==> src/rtl/bids22_log_pkg.sv <==
// Shared types for the Bids22 round logger: winner codes and the FIFO record.
package bids22_log_pkg;

    localparam int AMT_W = 32;

    typedef enum logic [1:0] {
        NONE = 2'b00,
        X    = 2'b01,
        Y    = 2'b10,
        Z    = 2'b11
    } winner_e;

    typedef struct packed {
        winner_e            winner;
        logic [AMT_W-1:0]   amount;
    } round_rec_t;

    // Exactly one win line gives that bidder; zero or several give NONE.
    function automatic winner_e encode_winner(input logic x, input logic y, input logic z);
        winner_e w;
        case ({x, y, z})
            3'b100:  w = X;
            3'b010:  w = Y;
            3'b001:  w = Z;
            default: w = NONE;
        endcase
        return w;
    endfunction

endpackage

==> src/rtl/bids22_rec_fifo.sv <==
// Synchronous record FIFO. Pointers carry one extra bit so that full and
// empty are distinguished without a separate flag. No fall-through: a push
// into an empty FIFO becomes visible on the head the following cycle.
module bids22_rec_fifo
    import bids22_log_pkg::*;
#(
    parameter int DEPTH = 8
) (
    input  logic                     clk,
    input  logic                     reset_n,
    input  logic                     push,
    input  round_rec_t               push_rec,
    input  logic                     pop,
    input  logic                     clear,
    output round_rec_t               head,
    output logic                     full,
    output logic                     empty,
    output logic [$clog2(DEPTH):0]   count
);

    localparam int AW = $clog2(DEPTH);
    localparam logic [AW:0] PTR_ONE = {{AW{1'b0}}, 1'b1};
    localparam logic [AW:0] DEPTH_P = (AW+1)'(DEPTH);

    logic [AW:0] wr_ptr;
    logic [AW:0] rd_ptr;
    round_rec_t  mem [DEPTH];
    logic        do_push;
    logic        do_pop;

    // A pop frees the slot the coinciding push needs, so full+pop+push is legal.
    always_comb begin
        do_pop  = pop && !empty;
        do_push = push && (!full || do_pop);
        count   = wr_ptr - rd_ptr;
        empty   = (wr_ptr == rd_ptr);
        full    = (count == DEPTH_P);
        head    = empty ? '0 : mem[rd_ptr[AW-1:0]];
    end

    // Pointer update; clear dominates any push or pop in the same cycle.
    always_ff @(posedge clk or negedge reset_n) begin
        if (!reset_n) begin
            wr_ptr <= '0;
            rd_ptr <= '0;
        end else if (clear) begin
            wr_ptr <= '0;
            rd_ptr <= '0;
        end else begin
            if (do_push) wr_ptr <= wr_ptr + PTR_ONE;
            if (do_pop)  rd_ptr <= rd_ptr + PTR_ONE;
        end
    end

    // Record storage; contents are only observed through valid pointers.
    always_ff @(posedge clk) begin
        if (do_push && !clear) mem[wr_ptr[AW-1:0]] <= push_rec;
    end

endmodule

==> src/rtl/bids22_round_log.sv <==
// Observer for the Bids22 auction core: turns each rising edge of roundOver
// into a {winner, amount} record, keeps saturating statistics and sticky
// error flags. Nothing here drives the auction core.
//
// Read handshake: rd_valid marks a valid head (rd_winner/rd_amount); the
// record is consumed on a cycle where rd_valid && rd_ready at the rising clock
// edge. rd_valid does not depend on rd_ready, and once high it stays high
// until the head is consumed or the logger is cleared/reset.
module bids22_round_log
    import bids22_log_pkg::*;
#(
    parameter int DEPTH = 8,
    parameter int CNT_W = 16,
    parameter int ACC_W = 40
) (
    input  logic                     clk,
    input  logic                     reset_n,
    input  logic                     roundOver,
    input  logic                     X_win,
    input  logic                     Y_win,
    input  logic                     Z_win,
    input  logic [31:0]              maxBid,
    input  logic                     clear,
    output logic                     rd_valid,
    input  logic                     rd_ready,
    output logic [1:0]               rd_winner,
    output logic [31:0]              rd_amount,
    output logic [$clog2(DEPTH):0]   rd_count,
    output logic [CNT_W-1:0]         x_wins,
    output logic [CNT_W-1:0]         y_wins,
    output logic [CNT_W-1:0]         z_wins,
    output logic [CNT_W-1:0]         rounds,
    output logic [ACC_W-1:0]         revenue,
    output logic [7:0]               overflow_cnt,
    output logic                     multi_win_err
);

    localparam logic [CNT_W-1:0] CNT_ONE = {{(CNT_W-1){1'b0}}, 1'b1};
    localparam logic [7:0]       OVF_ONE = 8'd1;

    logic         round_over_q;
    logic         capture;
    logic         multi_hit;
    winner_e      cap_winner;
    logic [31:0]  cap_amount;
    round_rec_t   cap_rec;
    round_rec_t   head;
    logic         fifo_full;
    logic         fifo_empty;
    logic         pop;
    logic [ACC_W:0] rev_sum;

    // Capture on a 0->1 edge of roundOver; a clear in the same cycle eats it.
    always_comb begin
        capture    = roundOver && !round_over_q && !clear;
        multi_hit  = (X_win && Y_win) || (X_win && Z_win) || (Y_win && Z_win);
        cap_winner = encode_winner(X_win, Y_win, Z_win);
        cap_amount = (cap_winner == NONE) ? 32'd0 : maxBid;
        cap_rec    = '{winner: cap_winner, amount: cap_amount};
        pop        = rd_valid && rd_ready;
        rev_sum    = {1'b0, revenue} + (ACC_W+1)'(cap_amount);
        rd_valid   = !fifo_empty;
        rd_winner  = head.winner;
        rd_amount  = head.amount;
    end

    // Previous-cycle roundOver. Resets high so a level already present at
    // reset release is not mistaken for a new round; clear leaves it alone.
    always_ff @(posedge clk or negedge reset_n) begin
        if (!reset_n) round_over_q <= 1'b1;
        else          round_over_q <= roundOver;
    end

    // Statistics: every capture counts, even if its record gets dropped.
    always_ff @(posedge clk or negedge reset_n) begin
        if (!reset_n) begin
            x_wins        <= '0;
            y_wins        <= '0;
            z_wins        <= '0;
            rounds        <= '0;
            revenue       <= '0;
            overflow_cnt  <= '0;
            multi_win_err <= 1'b0;
        end else if (clear) begin
            x_wins        <= '0;
            y_wins        <= '0;
            z_wins        <= '0;
            rounds        <= '0;
            revenue       <= '0;
            overflow_cnt  <= '0;
            multi_win_err <= 1'b0;
        end else if (capture) begin
            if (rounds != '1) rounds <= rounds + CNT_ONE;
            if (cap_winner == X && x_wins != '1) x_wins <= x_wins + CNT_ONE;
            if (cap_winner == Y && y_wins != '1) y_wins <= y_wins + CNT_ONE;
            if (cap_winner == Z && z_wins != '1) z_wins <= z_wins + CNT_ONE;
            revenue <= rev_sum[ACC_W] ? '1 : rev_sum[ACC_W-1:0];
            if (multi_hit) multi_win_err <= 1'b1;
            if (fifo_full && !pop && overflow_cnt != 8'hFF)
                overflow_cnt <= overflow_cnt + OVF_ONE;
        end
    end

    bids22_rec_fifo #(.DEPTH(DEPTH)) u_fifo (
        .clk      (clk),
        .reset_n  (reset_n),
        .push     (capture),
        .push_rec (cap_rec),
        .pop      (pop),
        .clear    (clear),
        .head     (head),
        .full     (fifo_full),
        .empty    (fifo_empty),
        .count    (rd_count)
    );

endmodule

==> config.mk <==
export PLATFORM = ihp-sg13g2
export DESIGN_NAME = bids22_round_log
export DESIGN_NICKNAME = d
export VERILOG_FILES = /design/src/rtl/bids22_log_pkg.sv /design/src/rtl/bids22_rec_fifo.sv /design/src/rtl/bids22_round_log.sv
export SDC_FILE = /design/constraint.sdc
export NUM_CORES = 1
export LEC_CHECK = 0
export ABC_AREA = 0
export BUFFER_PORTS_ARGS = -buffer_cell sg13g2_buf_2
export CAP_MARGIN = 10
export CORE_MARGIN = 22
export CORE_UTILIZATION = 55
export DETAILED_ROUTE_END_ITERATION = 16
export PLACE_DENSITY = 0.8
export SYNTH_ARGS = -nofsm -noshare
export SYNTH_HDL_FRONTEND = slang
export SYNTH_SLANG_ARGS = --single-unit
==> constraint.sdc <==
create_clock -name clk -period 3.1 [get_ports clk]
set_input_delay 0.62 -clock clk [delete_from_list [all_inputs] [get_ports clk]]
set_output_delay 0.62 -clock clk [all_outputs]
set_load 0.02 [all_outputs]
# [After elaboration in Yosys (flattened, before gate mapping)]
# Memories as Yosys holds them, arrays and structs flattened.
# Cells that the tools add are included.
# Widths: inputs -> output; s select.
[classes] n_addsub=9 eq_ne=13 muxes=30 n_reduce_logical=38
[ops] operator="$mux 16" count=12
[ops] operator="$mux 40" count=3
[ops] operator="$add 16x1->16 const B" count=4
[ops] operator="$ne 16x16->1 const B" count=4
[ops] operator="$add 40x32->41" count=1
[ops] operator="$mux 34" count=1
[ops] operator="$mux 32" count=1
[ops] operator="$mux 8" count=3
[ops] operator="$reduce_bool 2->1" count=9
[ops] operator="$mux 4" count=4
[ops] operator="$logic_and 1x1->1" count=14
[ops] operator="$reduce_and 2->1" count=6
[ops] operator="$add 4x1->4 const B" count=2
[ops] operator="$add 8x1->8 const B" count=1
[ops] operator="$ne 8x8->1 const B" count=1
[ops] operator="$pmux 2 s3" count=1
[ops] operator="$logic_not 1->1" count=5
[ops] operator="$mux 1" count=5
[ops] operator="$eq 2x2->1 const B" count=2
[ops] operator="$eq 4x4->1" count=1
[ops] operator="$eq 4x4->1 const B" count=1
[ops] operator="$sub 4x4->4" count=1
[ops] operator="$eq 3x1->1 const B" count=1
[ops] operator="$eq 3x2->1 const B" count=1
[ops] operator="4 further kinds" count=6
[word_totals] regBits=122 ram_bits=272 in_bits=40 wordCells=101 n_memories=1
[mem_list] name="u_fifo.mem" depth=8 word_bits=34 rd=1 rd_clocked_by_memory_dff=0 wr=1 line="bids22_rec_fifo.sv:27" rtl="round_rec_t mem [DEPTH];"

# [Logic depth before layout (Yosys ltp)]
# Gate-level depths: netlist of the first run.
[logic_depth] word_depth=9 mapped_depth=19

# [Hierarchy]
# Synthesis of the first run repeated with hierarchy kept, for this count alone.
[hier_totals] cells_unflattened=2014 area_unflattened_um2=39845.4
[by_module_without_submodules] module="bids22_rec_fifo" n_inst=1 cells_per_inst=915 area_each_um2=24655.8 seq_area_each_um2=13716.9
[by_module_without_submodules] module="bids22_round_log" n_inst=1 cells_per_inst=1099 area_each_um2=15189.6 seq_area_each_um2=5584.7

# [Worst setup path before layout of the first run]
# No wires, ideal clock.
[synth_timing] path_kind="in2reg" startpoint="input Y_win" endpoint="register revenue[36]" arrival_time_ps=2571 required_ps=2973 path_slack_ps=403 path_stages=18 path_buffers=6 path_cell_list="buf_16 o21ai_1 buf_8 nand4_1 buf_4 a221oi_1 and3_2 and3_2 a21o_2 a21o_2 a21o_2 buf_8 a21o_2 a21o_2 buf_8 buf_16 and4_1 nor3_2"
[synth_between] elab_chain_len=8 elab_cells_between_ends=10 classes_between="1 x add/sub; 3 x eq/ne; 5 x mux; 1 x reduce/logical"
[synth_rtl] element="from (decl)" line="bids22_round_log.sv:20" rtl="input logic Y_win,"
[synth_rtl] element="$eq 3x1->1, or another cell as far along" line="bids22_log_pkg.sv:21" rtl="case ({x, y, z})"
[synth_rtl] element="$pmux 2 s3 *" line="bids22_log_pkg.sv:21"
[synth_rtl] element="$logic_not 2->1 *" line="bids22_round_log.sv:58" rtl="cap_amount = (cap_winner == NONE) ? 32'd0 : maxBid;"
[synth_rtl] element="$mux 32 *" line="bids22_round_log.sv:58"
[synth_rtl] element="$add 40x32->41 *" line="bids22_round_log.sv:61" rtl="rev_sum = {1'b0, revenue} + (ACC_W+1)'(cap_amount);"
[synth_rtl] element="$mux 40 *" line="bids22_round_log.sv:97" rtl="revenue <= rev_sum[ACC_W] ? '1 : rev_sum[ACC_W-1:0];"
[synth_rtl] element="$mux 40 *" line="bids22_round_log.sv:92" rtl="end else if (capture) begin"
[synth_rtl] element="$mux 40 *" line="bids22_round_log.sv:84" rtl="end else if (clear) begin"
[synth_rtl] element="to (signal assigned)" line="bids22_round_log.sv:97"
[synth_rtl] element="to (decl)" line="bids22_round_log.sv:33" rtl="output logic [ACC_W-1:0] revenue,"
# Mark *: on every way between the ends. The rest lies on a longest branch, timed or not. The select of a mux whose other input is x is not followed.
# A chain may end at the register's enable or synchronous reset.

# [Final worst setup path of the first run]
[layout_timing] startpoint="register u_fifo.rd_ptr[0]" endpoint="output rd_winner[1]"
[layout_between] elab_chain_len=2 elab_cells_between_ends=3 classes_between="1 x eq/ne; 1 x mux; 1 x memory"
[layout_rtl] element="from (decl)" line="bids22_rec_fifo.sv:26" rtl="logic [AW:0] rd_ptr;"
[layout_rtl] element="from (signal assigned)" line="bids22_rec_fifo.sv:51" rtl="if (do_pop) rd_ptr <= rd_ptr + PTR_ONE;"
[layout_rtl] element="$mem_v2 8x34 or $eq 4x4->1 (tied branches)"
[layout_rtl] element="$mux 34 *" line="bids22_rec_fifo.sv:38" rtl="head = empty ? '0 : mem[rd_ptr[AW-1:0]];"
[layout_rtl] element="to (decl)" line="bids22_round_log.sv:26" rtl="output logic [1:0] rd_winner,"
# Mark *: on every way between the ends. The rest lies on a longest branch, timed or not.

==> results of run 1 <==
placed cells by master, fill, tap and decap left out, types with 12 or more instances in the layout:
| master | instances |
|---|---|
| dfrbpq_1 | 394 |
| nand2_1 | 362 |
| o21ai_1 | 342 |
| tiehi | 272 |
| buf_1 | 249 |
| buf_2 | 205 |
| nor2_1 | 172 |
| a21oi_1 | 94 |
| mux4_1 | 68 |
| inv_1 | 62 |
| xnor2_1 | 60 |
| xor2_1 | 58 |
| buf_16 | 57 |
| nor2b_1 | 56 |
| and2_1 | 47 |
| a221oi_1 | 41 |
| nand3_1 | 39 |
| nor3_1 | 31 |
| nand4_1 | 25 |
| and4_1 | 17 |
| or2_1 | 17 |
| mux2_1 | 14 |
| and3_1 | 13 |
| a21o_1 | 12 |
path summary, 6_finish.rpt:
kind	to	start	depth (start not counted)	slack, ns
setup / recovery	rd_winner[1]	u_fifo.rd_ptr[0]$_DFFE_PN0P_	8	0.22
hold / removal	u_fifo.mem[5][31]$_DFFE_PP_	u_fifo.mem[5][31]$_DFFE_PP_	2	0.28
setup reg to reg	u_fifo.mem[0][9]$_DFFE_PP_	u_fifo.rd_ptr[0]$_DFFE_PN0P_	13	0.49
hold reg to reg	u_fifo.mem[5][31]$_DFFE_PP_	u_fifo.mem[5][31]$_DFFE_PP_	2	0.28
max in group asynchronous	revenue[0]$_DFFE_PN0P_	reset_n	4	1.84
min in group asynchronous	x_wins[9]$_DFFE_PN0P_	reset_n	1	0.52
cell families after synthesis:
kind of cell / share of synthesized area [%]
multiplexers: 7.458
AND/OR/NAND/NOR: 17.43
flip-flops: 50.60
AO/OA/AOI/OAI: 12.87
other: 0.01903
XOR/XNOR: 4.490
buffers and inverters: 7.135
power by group:
| group | internal, mW | total, mW | switching, mW |
|---|---|---|---|
| Sequential | 7.29 | 7.42 | 0.122 |
| Combinational | 0.804 | 1.61 | 0.801 |
| Clock | 2.86 | 4.37 | 1.51 |
| Total | 11.0 | 13.4 | 2.43 |
layout make-up:
cell class / count / area [um2]
fillers: 3269 / 24340
flip-flops and latches: 394 / 19300
multi-input cells: 1514 / 16120
repair buffers: 458 / 3743
clock buffers: 66 / 2798
tie cells: 272 / 1974
inverters: 62 / 337.5
routing by layer:
metal   global-route usage, %  vias to the layer above  share of wire [%]
Metal1                      -                     8738                  -
Metal2                  26.66                     8112                 52
Metal3                  16.76                      602                 44
Metal4                 0.2774                       10                4.7
Metal5                      0                        -              0.046
critical path: stages (launching register included):
cell	delay, ns
dfrbpq_1	0.26
buf_1	0.25
buf_1	0.40
buf_1	0.37
mux4_1	0.31
nor2b_1	0.08
a21oi_1	0.09
nor2_1	0.06
buf_2	0.10
state kept, by name, summed over array words and instances, names as in the netlist:
signal and cells:
u_fifo.rd_ptr 4, revenue 40, z_wins 16, round_over_q 1
x_wins 16, rounds 16, u_fifo.mem 272, y_wins 16
overflow_cnt 8, u_fifo.wr_ptr 4, multi_win_err 1
metrics by stage:
stage          instance area [um2]  std cells  utilization, %
2_1_floorplan                40110       2503               -
5_1_grt                      44270       2766           64.53
6_report                     44270       2766           64.53
3_5_place_dp                 41470       2700           60.44
3_3_place_gp                 41470       2700           60.44
4_1_cts                      44270       2766           64.52
==> summary.md, run 1 <==
| Metric | Value |
|---|---|
| Drt drc | `0` |
| Min Clock Period, post-route | `2.883 ns` |
| Antenna Nets Post-Route | `0` |
| Routed vias | `~17000` |
| Post-synthesis cell area | `38150 um2` |
| Pleak | `1797 nW` |
| Ys Warns | `1` |
| Post-Route WL | `78500 um` |
| Num rows | `69` |
| Seq cells post-synth | `between 300 and 400` |
| Clock Tree Buf Depth | `3` |
| Status | `finished, final reports clean` |
| Endpoints failing setup | `0` |
| Hold_buf cts | `0` |
| H-tree levels | `3` |
| Layout area overhead | `16.05%` |
| Worst Hold Class | `reg2reg` |
| Share of layout cells above drive strength 1 | `roughly a tenth` |
| Ports | `192` |
| Metal4 wire len | `3709 um` |
| DIE WIDTH | `307.4 um` |
| Vias in the first global route | `about 17000` |
| Initial drt markers | `1134` |
| Required @ worst endpoint | `~2.5 ns` |
| Tightest Pin Transition | `0.7102 ns` |
| Min Hold Slack | `0.2805 ns` |
| Total grt overflow | `0` |
| Clk_skew | `about 0.018 ns` |
| Critical path class | `reg2out` |
| Setup TNS | `0 ns` |
| Top-count cell post-synth | `dfrbpq_1` |
| Max-fanout violation count | `0` |
| Yosys cell types | `37` |
| CP startpoint kind | `flop` |
| Placeable Area | `68610 um2` |
| Setup ws final | `0.2169 ns` |
| Worst slew margin | `71.68%` |
| Fin nets | `approximately 2800` |
| Detailed placement HPWL | `61850 um` |
| CTS Root Cell | `buf_8` |
| Total setup buffers inserted after CTS | `0` |
| First-pass GRT wire length | `about 120000 um` |
| Crit end category | `output port` |
| Peak Freq | `0.3468 GHz` |
| Syn Inst Count | `2232` |
| Tap Count | `0` |
| Top FF cell, synth | `dfrbpq_1` |
| Gates resized, CTS repair | `0` |
| Most frequent cells after synthesis | `dfrbpq_1, nand2_1, o21ai_1` |
| Clk sinks | `394` |
| Area contributors post-synth | `dfrbpq_1, o21ai_1, nand2_1` |
| CTS tree | `done` |
| Global placer's final weighted congestion | `~0.59` |
| Fin crit share | `between 90% and 100%` |
| Die area | `94470 um2` |
| Power per cell area | `302.6 nW/um2` |
| Crit-path max FO | `8` |
| Crit path DAT | `2.26 ns` |
| Clock Pin Slew Worst Setup and Hold Paths | `0.03 ns` |
| Unrepaired setup endpoints after global routing | `no` |
| Router iterations before antenna repair | `5` |
| Area leader, netlist | `dfrbpq_1` |
| Initial antenna violation count | `0` |
| Worst-Skew Late Latency | `0.35 ns` |
| Num CTS Buffers | `59` |
| N_diodes | `0` |
| Via-to-Cell Ratio | `roughly 6.3` |
| Largest net degree at the start of global routing | `9` |
| Worst slack, placed | `0.06554 ns` |
| Initial Util | `55.60%` |
| Max Cap Violations | `0` |
| Total global routing track utilization | `a little over a tenth` |
| WL Metal3 | `34320 um` |
| Share of the synthesized area in the top cell type | `50.60%` |
| Metal2 WL | `just over 40000 um` |
| Slew Viols, Final | `0` |
| Port Buffers | `around 190` |
| Worst IR Drop VDD | `16.24 mV` |
| Sequential fraction of the synthesis area | `around half` |
| Mapped Avg Cell Area | `17.09 um2` |
| Die Height | `307.4 um` |
| DR WL/cell | `28.38 um` |
| Overall Power | `13.39 mW` |
| Final hold vios | `0` |
Note: power is estimated with default switching activity, not from simulation.
==> inputs of run 2 (changes only) <==
ABC_AREA = 1   (was 0)
==> run 2 against run 1 <==
Worst hold slack gained 0.021 ns. Synthesized cell count increased by 9.7%. Combinational power decreased by 12%. Critical endpoint is now revenue[25]$_DFFE_PN0P_.
==> summary.md, run 2 <==
| Metric | Value |
|---|---|
| Clk sinks | `394` |
| Reg2reg start | `u_fifo.rd_ptr[2]$_DFFE_PN0P_` |
| Status | `finished, final reports clean` |
| Worst Hold Class | `reg2reg` |
| Fillers | `3199` |
| FF-to-FF path depth | `17` |
| Drt drc | `0` |
| Initial drt markers | `between 1000 and 1500` |
| Slew Viols, Final | `0` |
| Pleak | `1587 nW` |
| Flop-to-flop setup slack | `0.51 ns` |
| Fin nets | `3135` |
| Detailed placement HPWL | `63310 um` |
| Post-synthesis cell area | `36520 um2` |
| Initial antenna violation count | `0` |
| Top-count cell post-synth | `nor2_1` |
| Final Cell Area | `43790 um2` |
| Max Cap Violations | `0` |
| Top FF cell, synth | `dfrbpq_1` |
| CP peak stage delay | `0.20 ns` |
| Min Clock Period, post-route | `approximately 3 ns` |
| Total grt overflow | `0` |
| Commonest non-fill, non-tap cell in the layout | `nor2_1` |
| Required @ worst endpoint | `3.32 ns` |
| Vias in the first global route | `17980` |
| Overall Power | `roughly 14 mW` |
| Most frequent cells after synthesis | `nor2_1, dfrbpq_1, a21oi_1` |
| Share of the synthesized area in the top cell type | `a little over half` |
| N_diodes | `0` |
| Critical path class | `in2reg` |
| Die Height | `301.7 um` |
| Global placer's final weighted congestion | `a little over 0.5` |
| Hold Path Sink | `u_fifo.mem[6][10]$_DFFE_PP_` |
| Layout area overhead | `19.90%` |
| Crit path DAT | `3.20 ns` |
| Clk_skew | `between 0.015 and 0.02 ns` |
| Fin crit share | `96.17%` |
| Routed vias | `18380` |
| Most common cell on crit path | `nand2_2` |
| Seq cells post-synth | `394` |
| Port Buffers | `191` |
| Num CTS Buffers | `59` |
| Die area | `91020 um2` |
| Critical path's slowest cell | `o21ai_1` |
| Min Hold Slack | `0.3013 ns` |
| Area leader, netlist | `dfrbpq_1` |
| Num rows | `67` |
| CTS Root Cell | `buf_8` |
| Ports | `192` |
| Unrepaired setup endpoints after global routing | `yes` |
| Peak Freq | `~0.34 GHz` |
| Antenna Nets Post-Route | `0` |
| FF-to-FF End | `u_fifo.mem[1][16]$_DFFE_PP_` |
| CTS tree | `done` |
| Largest net degree at the start of global routing | `9` |
| Clock Tree Buf Depth | `3` |
| Max-fanout violation count | `0` |
| H-tree levels | `3` |
| Via-to-Cell Ratio | `just under 6` |
| Largest register FFs | `272` |
| Post-Route WL | `slightly above 80000 um` |
| Router iterations before antenna repair | `5` |
| Power per cell area | `between 300 and 400 nW/um2` |
| DR WL/cell | `between 20 and 30 um` |
| Placeable Area | `roughly 65000 um2` |
| Multi-input logic area | `14210 um2` |
| Yosys cell types | `33` |
| CP startpoint kind | `input pin` |
| Tightest Pin Transition | `around 0.47 ns` |
| Post-DP Area | `40790 um2` |
| Syn Inst Count | `~2400` |
| Final hold vios | `0` |
| Setup TNS | `0 ns` |
| Endpoints failing setup | `0` |
| Clock Pin Slew Worst Setup and Hold Paths | `0.03 ns` |
| Worst-Skew Late Latency | `0.34 ns` |
| Worst slew margin | `81.37%` |
| Worst IR Drop VDD | `6.400 mV` |
| Ys Warns | `1` |
| Min-Delay Path Depth | `2` |
| Area contributors post-synth | `dfrbpq_1, a21oi_1, nor2_1` |
| Share of layout cells above drive strength 1 | `10.87%` |
| Most frequent cells in the layout | `nor2_1, dfrbpq_1, a21oi_1` |
| Sequential fraction of the synthesis area | `52.85%` |
| Crit-path max FO | `6` |
| Total global routing track utilization | `11.38%` |
| Reg area | `19300 um2` |
| Mapped Avg Cell Area | `14.92 um2` |
| Tap Count | `0` |
| Worst setup path start | `Y_win` |
| DIE WIDTH | `just over 300 um` |
| HP Start | `u_fifo.mem[6][10]$_DFFE_PP_` |
| First-pass GRT wire length | `123600 um` |
| Post-Route Utilization | `between 60% and 70%` |
| Initial Util | `56.05%` |
| Crit end category | `flop` |
run 2: cell types whose count changed after synthesis, moves of 41 or more:
cell     delta
nand3_1    +41
mux4_1     -68
xor2_1     -50
nor2_1    +232
a21oi_1   +243
nor3_1     +44
nand2_2    +48
and2_1     -41
nand2_1    -77
inv_1     +178
o21ai_1   -156
run 2: cell type report:
cell class | instances | area share, %
sequential | 394 | 44.08
inverter | 244 | 3.058
clock buffer | 66 | 6.389
timing repair buffer | 499 | 9.521
tie | 272 | 4.508
multi-input combinational | 1625 | 32.45
run 2: report_power, final:
group / internal (mW) / switching [mW] / total (mW)
clock: 2.86 / 1.50 / 4.36
sequential: 7.59 / 0.176 / 7.76
combinational: 0.498 / 0.906 / 1.41
total: 10.9 / 2.58 / 13.5
run 2: worst max-delay path: cells and delay by family:
| kind | cells | cell delay [ns] |
|---|---|---|
| and+or+nand+nor | 27 | 1.90 |
| AOI/OAI and AO/OA | 3 | 0.35 |
| buffers and inverters | 3 | 0.30 |
run 2: stage by stage:
step | instances | setup WS (ns)
final | 3100 | 0.1188
after global routing | 3100 | -0.07212
after CTS | 3091 | 0.2043
after detailed placement | 3025 | -0.1656
after global placement | 3025 | -0.02027
after floorplan | 2719 | 0.06545
run 2: cell families after synthesis:
logic type / synth area share (%)
mux: 0.2981
simple gates: 21.78
flops: 52.85
other cells: 0.01987
buf+inv: 8.281
xor+xnor: 1.510
compound gates: 15.26
run 2: worst max-delay path by stage:
stage	depth (start not counted)	end
floorplan	37	revenue[0]$_DFFE_PN0P_
global placement	34	revenue[7]$_DFFE_PN0P_
detailed placement	34	revenue[20]$_DFFE_PN0P_
CTS	34	revenue[20]$_DFFE_PN0P_
global route	34	revenue[11]$_DFFE_PN0P_
finish	33	revenue[25]$_DFFE_PN0P_
run 2: repair_timing:
item                                    CTS  global route
resized for setup                         0            12
endpoints found under the setup margin    0            40
hold buffers                              0             0
setup buffers                             0             9
run 2: layer usage:
layer / global-route usage [%] / routed length [um] / vias to the layer above / part of all wire [%]
Metal4: 0.3852 / 4226 / 0 / 5.2
Metal2: 29.92 / 43750 / 8451 / 54
Metal5: 0 / 0 / - / 0
Metal1: - / - / 9297 / -
Metal3: 16.67 / 32650 / 636 / 40
==> inputs of run 3 (changes only) <==
CORE_MARGIN = 20   (was 22)
PLACE_DENSITY = 0.79   (was 0.8)
SYNTH_HIERARCHICAL = 1   (was not set)
==> run 3 against run 2 <==
The flow now finishes with violations (negative setup slack). Largest power group unchanged. Largest cell class unchanged. Synthesized area rose by 8.8%. Combinational power fell by 57%. Sequential share of layout area decreased by 2.2 points. Cell count increased by 7.8%. Worst hold slack got worse by 0.015 ns.
==> summary.md, run 3 <==
| Metric | Value |
|---|---|
| Status | `finished, violations left` |
| Violated checks | `negative setup slack` |
| Slew Viols, Final | `0` |
| Worst-Skew Late Latency | `roughly 0.35 ns` |
| Sequential fraction of the synthesis area | `between 40% and 50%` |
| Fin nets | `about 3400` |
| Gate power share | `5.0%` |
| Area leader, netlist | `dfrbpq_1` |
| Setup ws final | `-0.01276 ns` |
| Setup TNS | `-0.01276 ns` |
| Tightest Pin Transition | `0.4579 ns` |
| CP peak stage delay | `around 0.17 ns` |
| Final Non-Filler Cells | `3341` |
| Num CTS Buffers | `59` |
| Placeable Area | `approximately 70000 um2` |
| Min Clock Period, post-route | `3.113 ns` |
| Post-Route Utilization | `64.88%` |
| Num rows | `70` |
| N_diodes | `0` |
| CTS Root Cell | `buf_8` |
| Layout area overhead | `15.92%` |
| WL Metal3 | `36470 um` |
| Yosys cell types | `36` |
| Endpoints failing setup | `1` |
| Clock Tree Buf Depth | `3` |
| DR WL/cell | `24.76 um` |
| Post-DP Area | `43000 um2` |
| Post-Route WL | `slightly above 80000 um` |
| Reg area | `between 15000 and 20000 um2` |
| Drt drc | `0` |
| Tap Count | `0` |
| Clock Pin Slew Worst Setup and Hold Paths | `0.03 ns` |
| Peak Freq | `0.3213 GHz` |
| Overall Power | `12.10 mW` |
| Switch share | `16.22%` |
| Initial drt markers | `1290` |
| Pleak | `1820 nW` |
| Clk_skew | `0.01389 ns` |
| Routed vias | `19450` |
| Vias in the first global route | `19260` |
| Worst slew margin | `81.74%` |
| Critical path class | `in2reg` |
| DIE WIDTH | `308.8 um` |
| Syn Inst Count | `2629` |
| Worst IR Drop VDD | `19.98 mV` |
| Detailed placement HPWL | `65170 um` |
| Required @ worst endpoint | `3.33 ns` |
| Power per cell area | `roughly 260 nW/um2` |
| Clock power frac | `roughly 36%` |
| Min Hold Slack | `~0.29 ns` |
| Worst slack, placed | `-0.1611 ns` |
| CP startpoint kind | `input pin` |
| Crit end category | `flop` |
| CTS tree | `done` |
| Post-synthesis cell area | `39730 um2` |
| Global placer's final weighted congestion | `between 0.5 and 0.6` |
| Seq pwr share | `between 50% and 60%` |
| Fillers | `3527` |
| H-tree levels | `3` |
| Ys Warns | `4` |
| Port Buffers | `191` |
| Die area | `95350 um2` |
| P_sw | `1.963 mW` |
| Multi-input logic area | `roughly 16000 um2` |
| Initial antenna violation count | `0` |
| Initial Util | `55.96%` |
| Final Cell Area | `46060 um2` |
| Most frequent cells in the layout | `nand2_1, dfrbpq_1, o21ai_1` |
| Crit-path max FO | `4` |
| Total global routing track utilization | `11.10%` |
| Largest net degree at the start of global routing | `9` |
| Metal4 wire len | `~3600 um` |
| Crit path DAT | `3.34 ns` |
| Largest register FFs | `272` |
| DP Cell Count | `3246` |
| Share of the synthesized area in the top cell type | `48.58%` |
| Area contributors post-synth | `dfrbpq_1, o21ai_1, nand2_1` |
| Via-to-Cell Ratio | `5.820` |
| Clk sinks | `394` |
| Max-fanout violation count | `0` |
| Most common cell on crit path | `buf_1` |
| Share of layout cells above drive strength 1 | `between 10% and 20%` |
| Total grt overflow | `0` |
| Antenna Nets Post-Route | `0` |
| Mapped Avg Cell Area | `15.11 um2` |
| Max Cap Violations | `0` |
| Metal2 WL | `42660 um` |
| Critical path's slowest cell | `o21ai_1` |
| Seq cells post-synth | `394` |
| Worst Hold Class | `reg2reg` |
| Die Height | `between 300 and 400 um` |
| Router iterations before antenna repair | `5` |
| Top FF cell, synth | `dfrbpq_1` |
| Commonest non-fill, non-tap cell in the layout | `nand2_1` |
| First-pass GRT wire length | `127700 um` |
| Most frequent cells after synthesis | `nand2_1, dfrbpq_1, o21ai_1` |
| Fin crit share | `100.4%` |
| Ports | `192` |
| Cell Int Power | `10.13 mW` |
| Final hold vios | `0` |
| Top-count cell post-synth | `nand2_1` |
[run 3: cell count changes after synthesis, sizes merged, moves of 25 or more]
cell,previous run,this run
a21oi,342,146
a221oi,28,1
buf,183,158
inv,244,278
mux2,6,34
nand2,333,581
nand3,80,190
nor2,405,219
o21ai,186,365
[run 3: layout make-up]
cell class	instances	area share [%]
flip-flops and latches	394	41.90
multi-input cells	1795	34.79
repair buffers	536	9.533
clock buffers	66	6.074
tie cells	272	4.286
inverters	278	3.415
[run 3: what timing repair did]
item                                    in CTS  in global routing
endpoints found under the setup margin       0                 36
resized for setup                            0                 11
setup buffers                                0                 29
hold buffers                                 0                  0
[run 3: power by group through the flow]
| stage | Sequential (mW) | Combinational [mW] | Clock (mW) |
|---|---|---|---|
| finish | 7.12 | 0.604 | 4.37 |
| global route | 7.13 | 0.671 | 4.57 |
| CTS | 7.12 | 0.590 | 4.40 |
| detailed placement | 7.18 | 0.585 | 0 |
| global placement | 7.18 | 0.568 | 0 |
| floorplan | 7.18 | 0.378 | 0 |
[run 3: worst max-delay path: cells and delay by family]
kind	cells	cell delay, ns
simple gates	6	0.53
compound gates	3	0.31
buf+inv	28	1.89
[run 3: final timing paths]
check,startpoint,endpoint,slack (ns),cells after the start
worst max-delay path,Z_win,revenue[3]$_DFFE_PN0P_,-0.01,37
worst min-delay path,u_fifo/mem[6][0]$_DFFE_PP_,u_fifo/mem[6][0]$_DFFE_PP_,0.29,2
worst max register to register,revenue[0]$_DFFE_PN0P_,revenue[3]$_DFFE_PN0P_,0.33,33
worst min register to register,u_fifo/mem[6][0]$_DFFE_PP_,u_fifo/mem[6][0]$_DFFE_PP_,0.29,2
max in group asynchronous,reset_n,revenue[25]$_DFFE_PN0P_,1.84,4
min in group asynchronous,reset_n,y_wins[9]$_DFFE_PN0P_,0.65,2
[run 3: kinds of logic after synthesis]
group	share of synthesized area [%]
and+or+nand+nor	24.71
AOI/OAI and AO/OA	12.80
buffers and inverters	11.13
DFF	48.58
muxes	1.553
xor gates and xnor gates	1.206
other	0.01827
[run 3: per-layer routing]
layer / track usage, % / share of wire, % / vias to the layer above
Metal5: 0 / 0 / -
Metal4: 0.3141 / 4.3 / 0
Metal1: - / - / 9979
Metal2: 27.26 / 52 / 8841
Metal3: 17.77 / 44 / 626
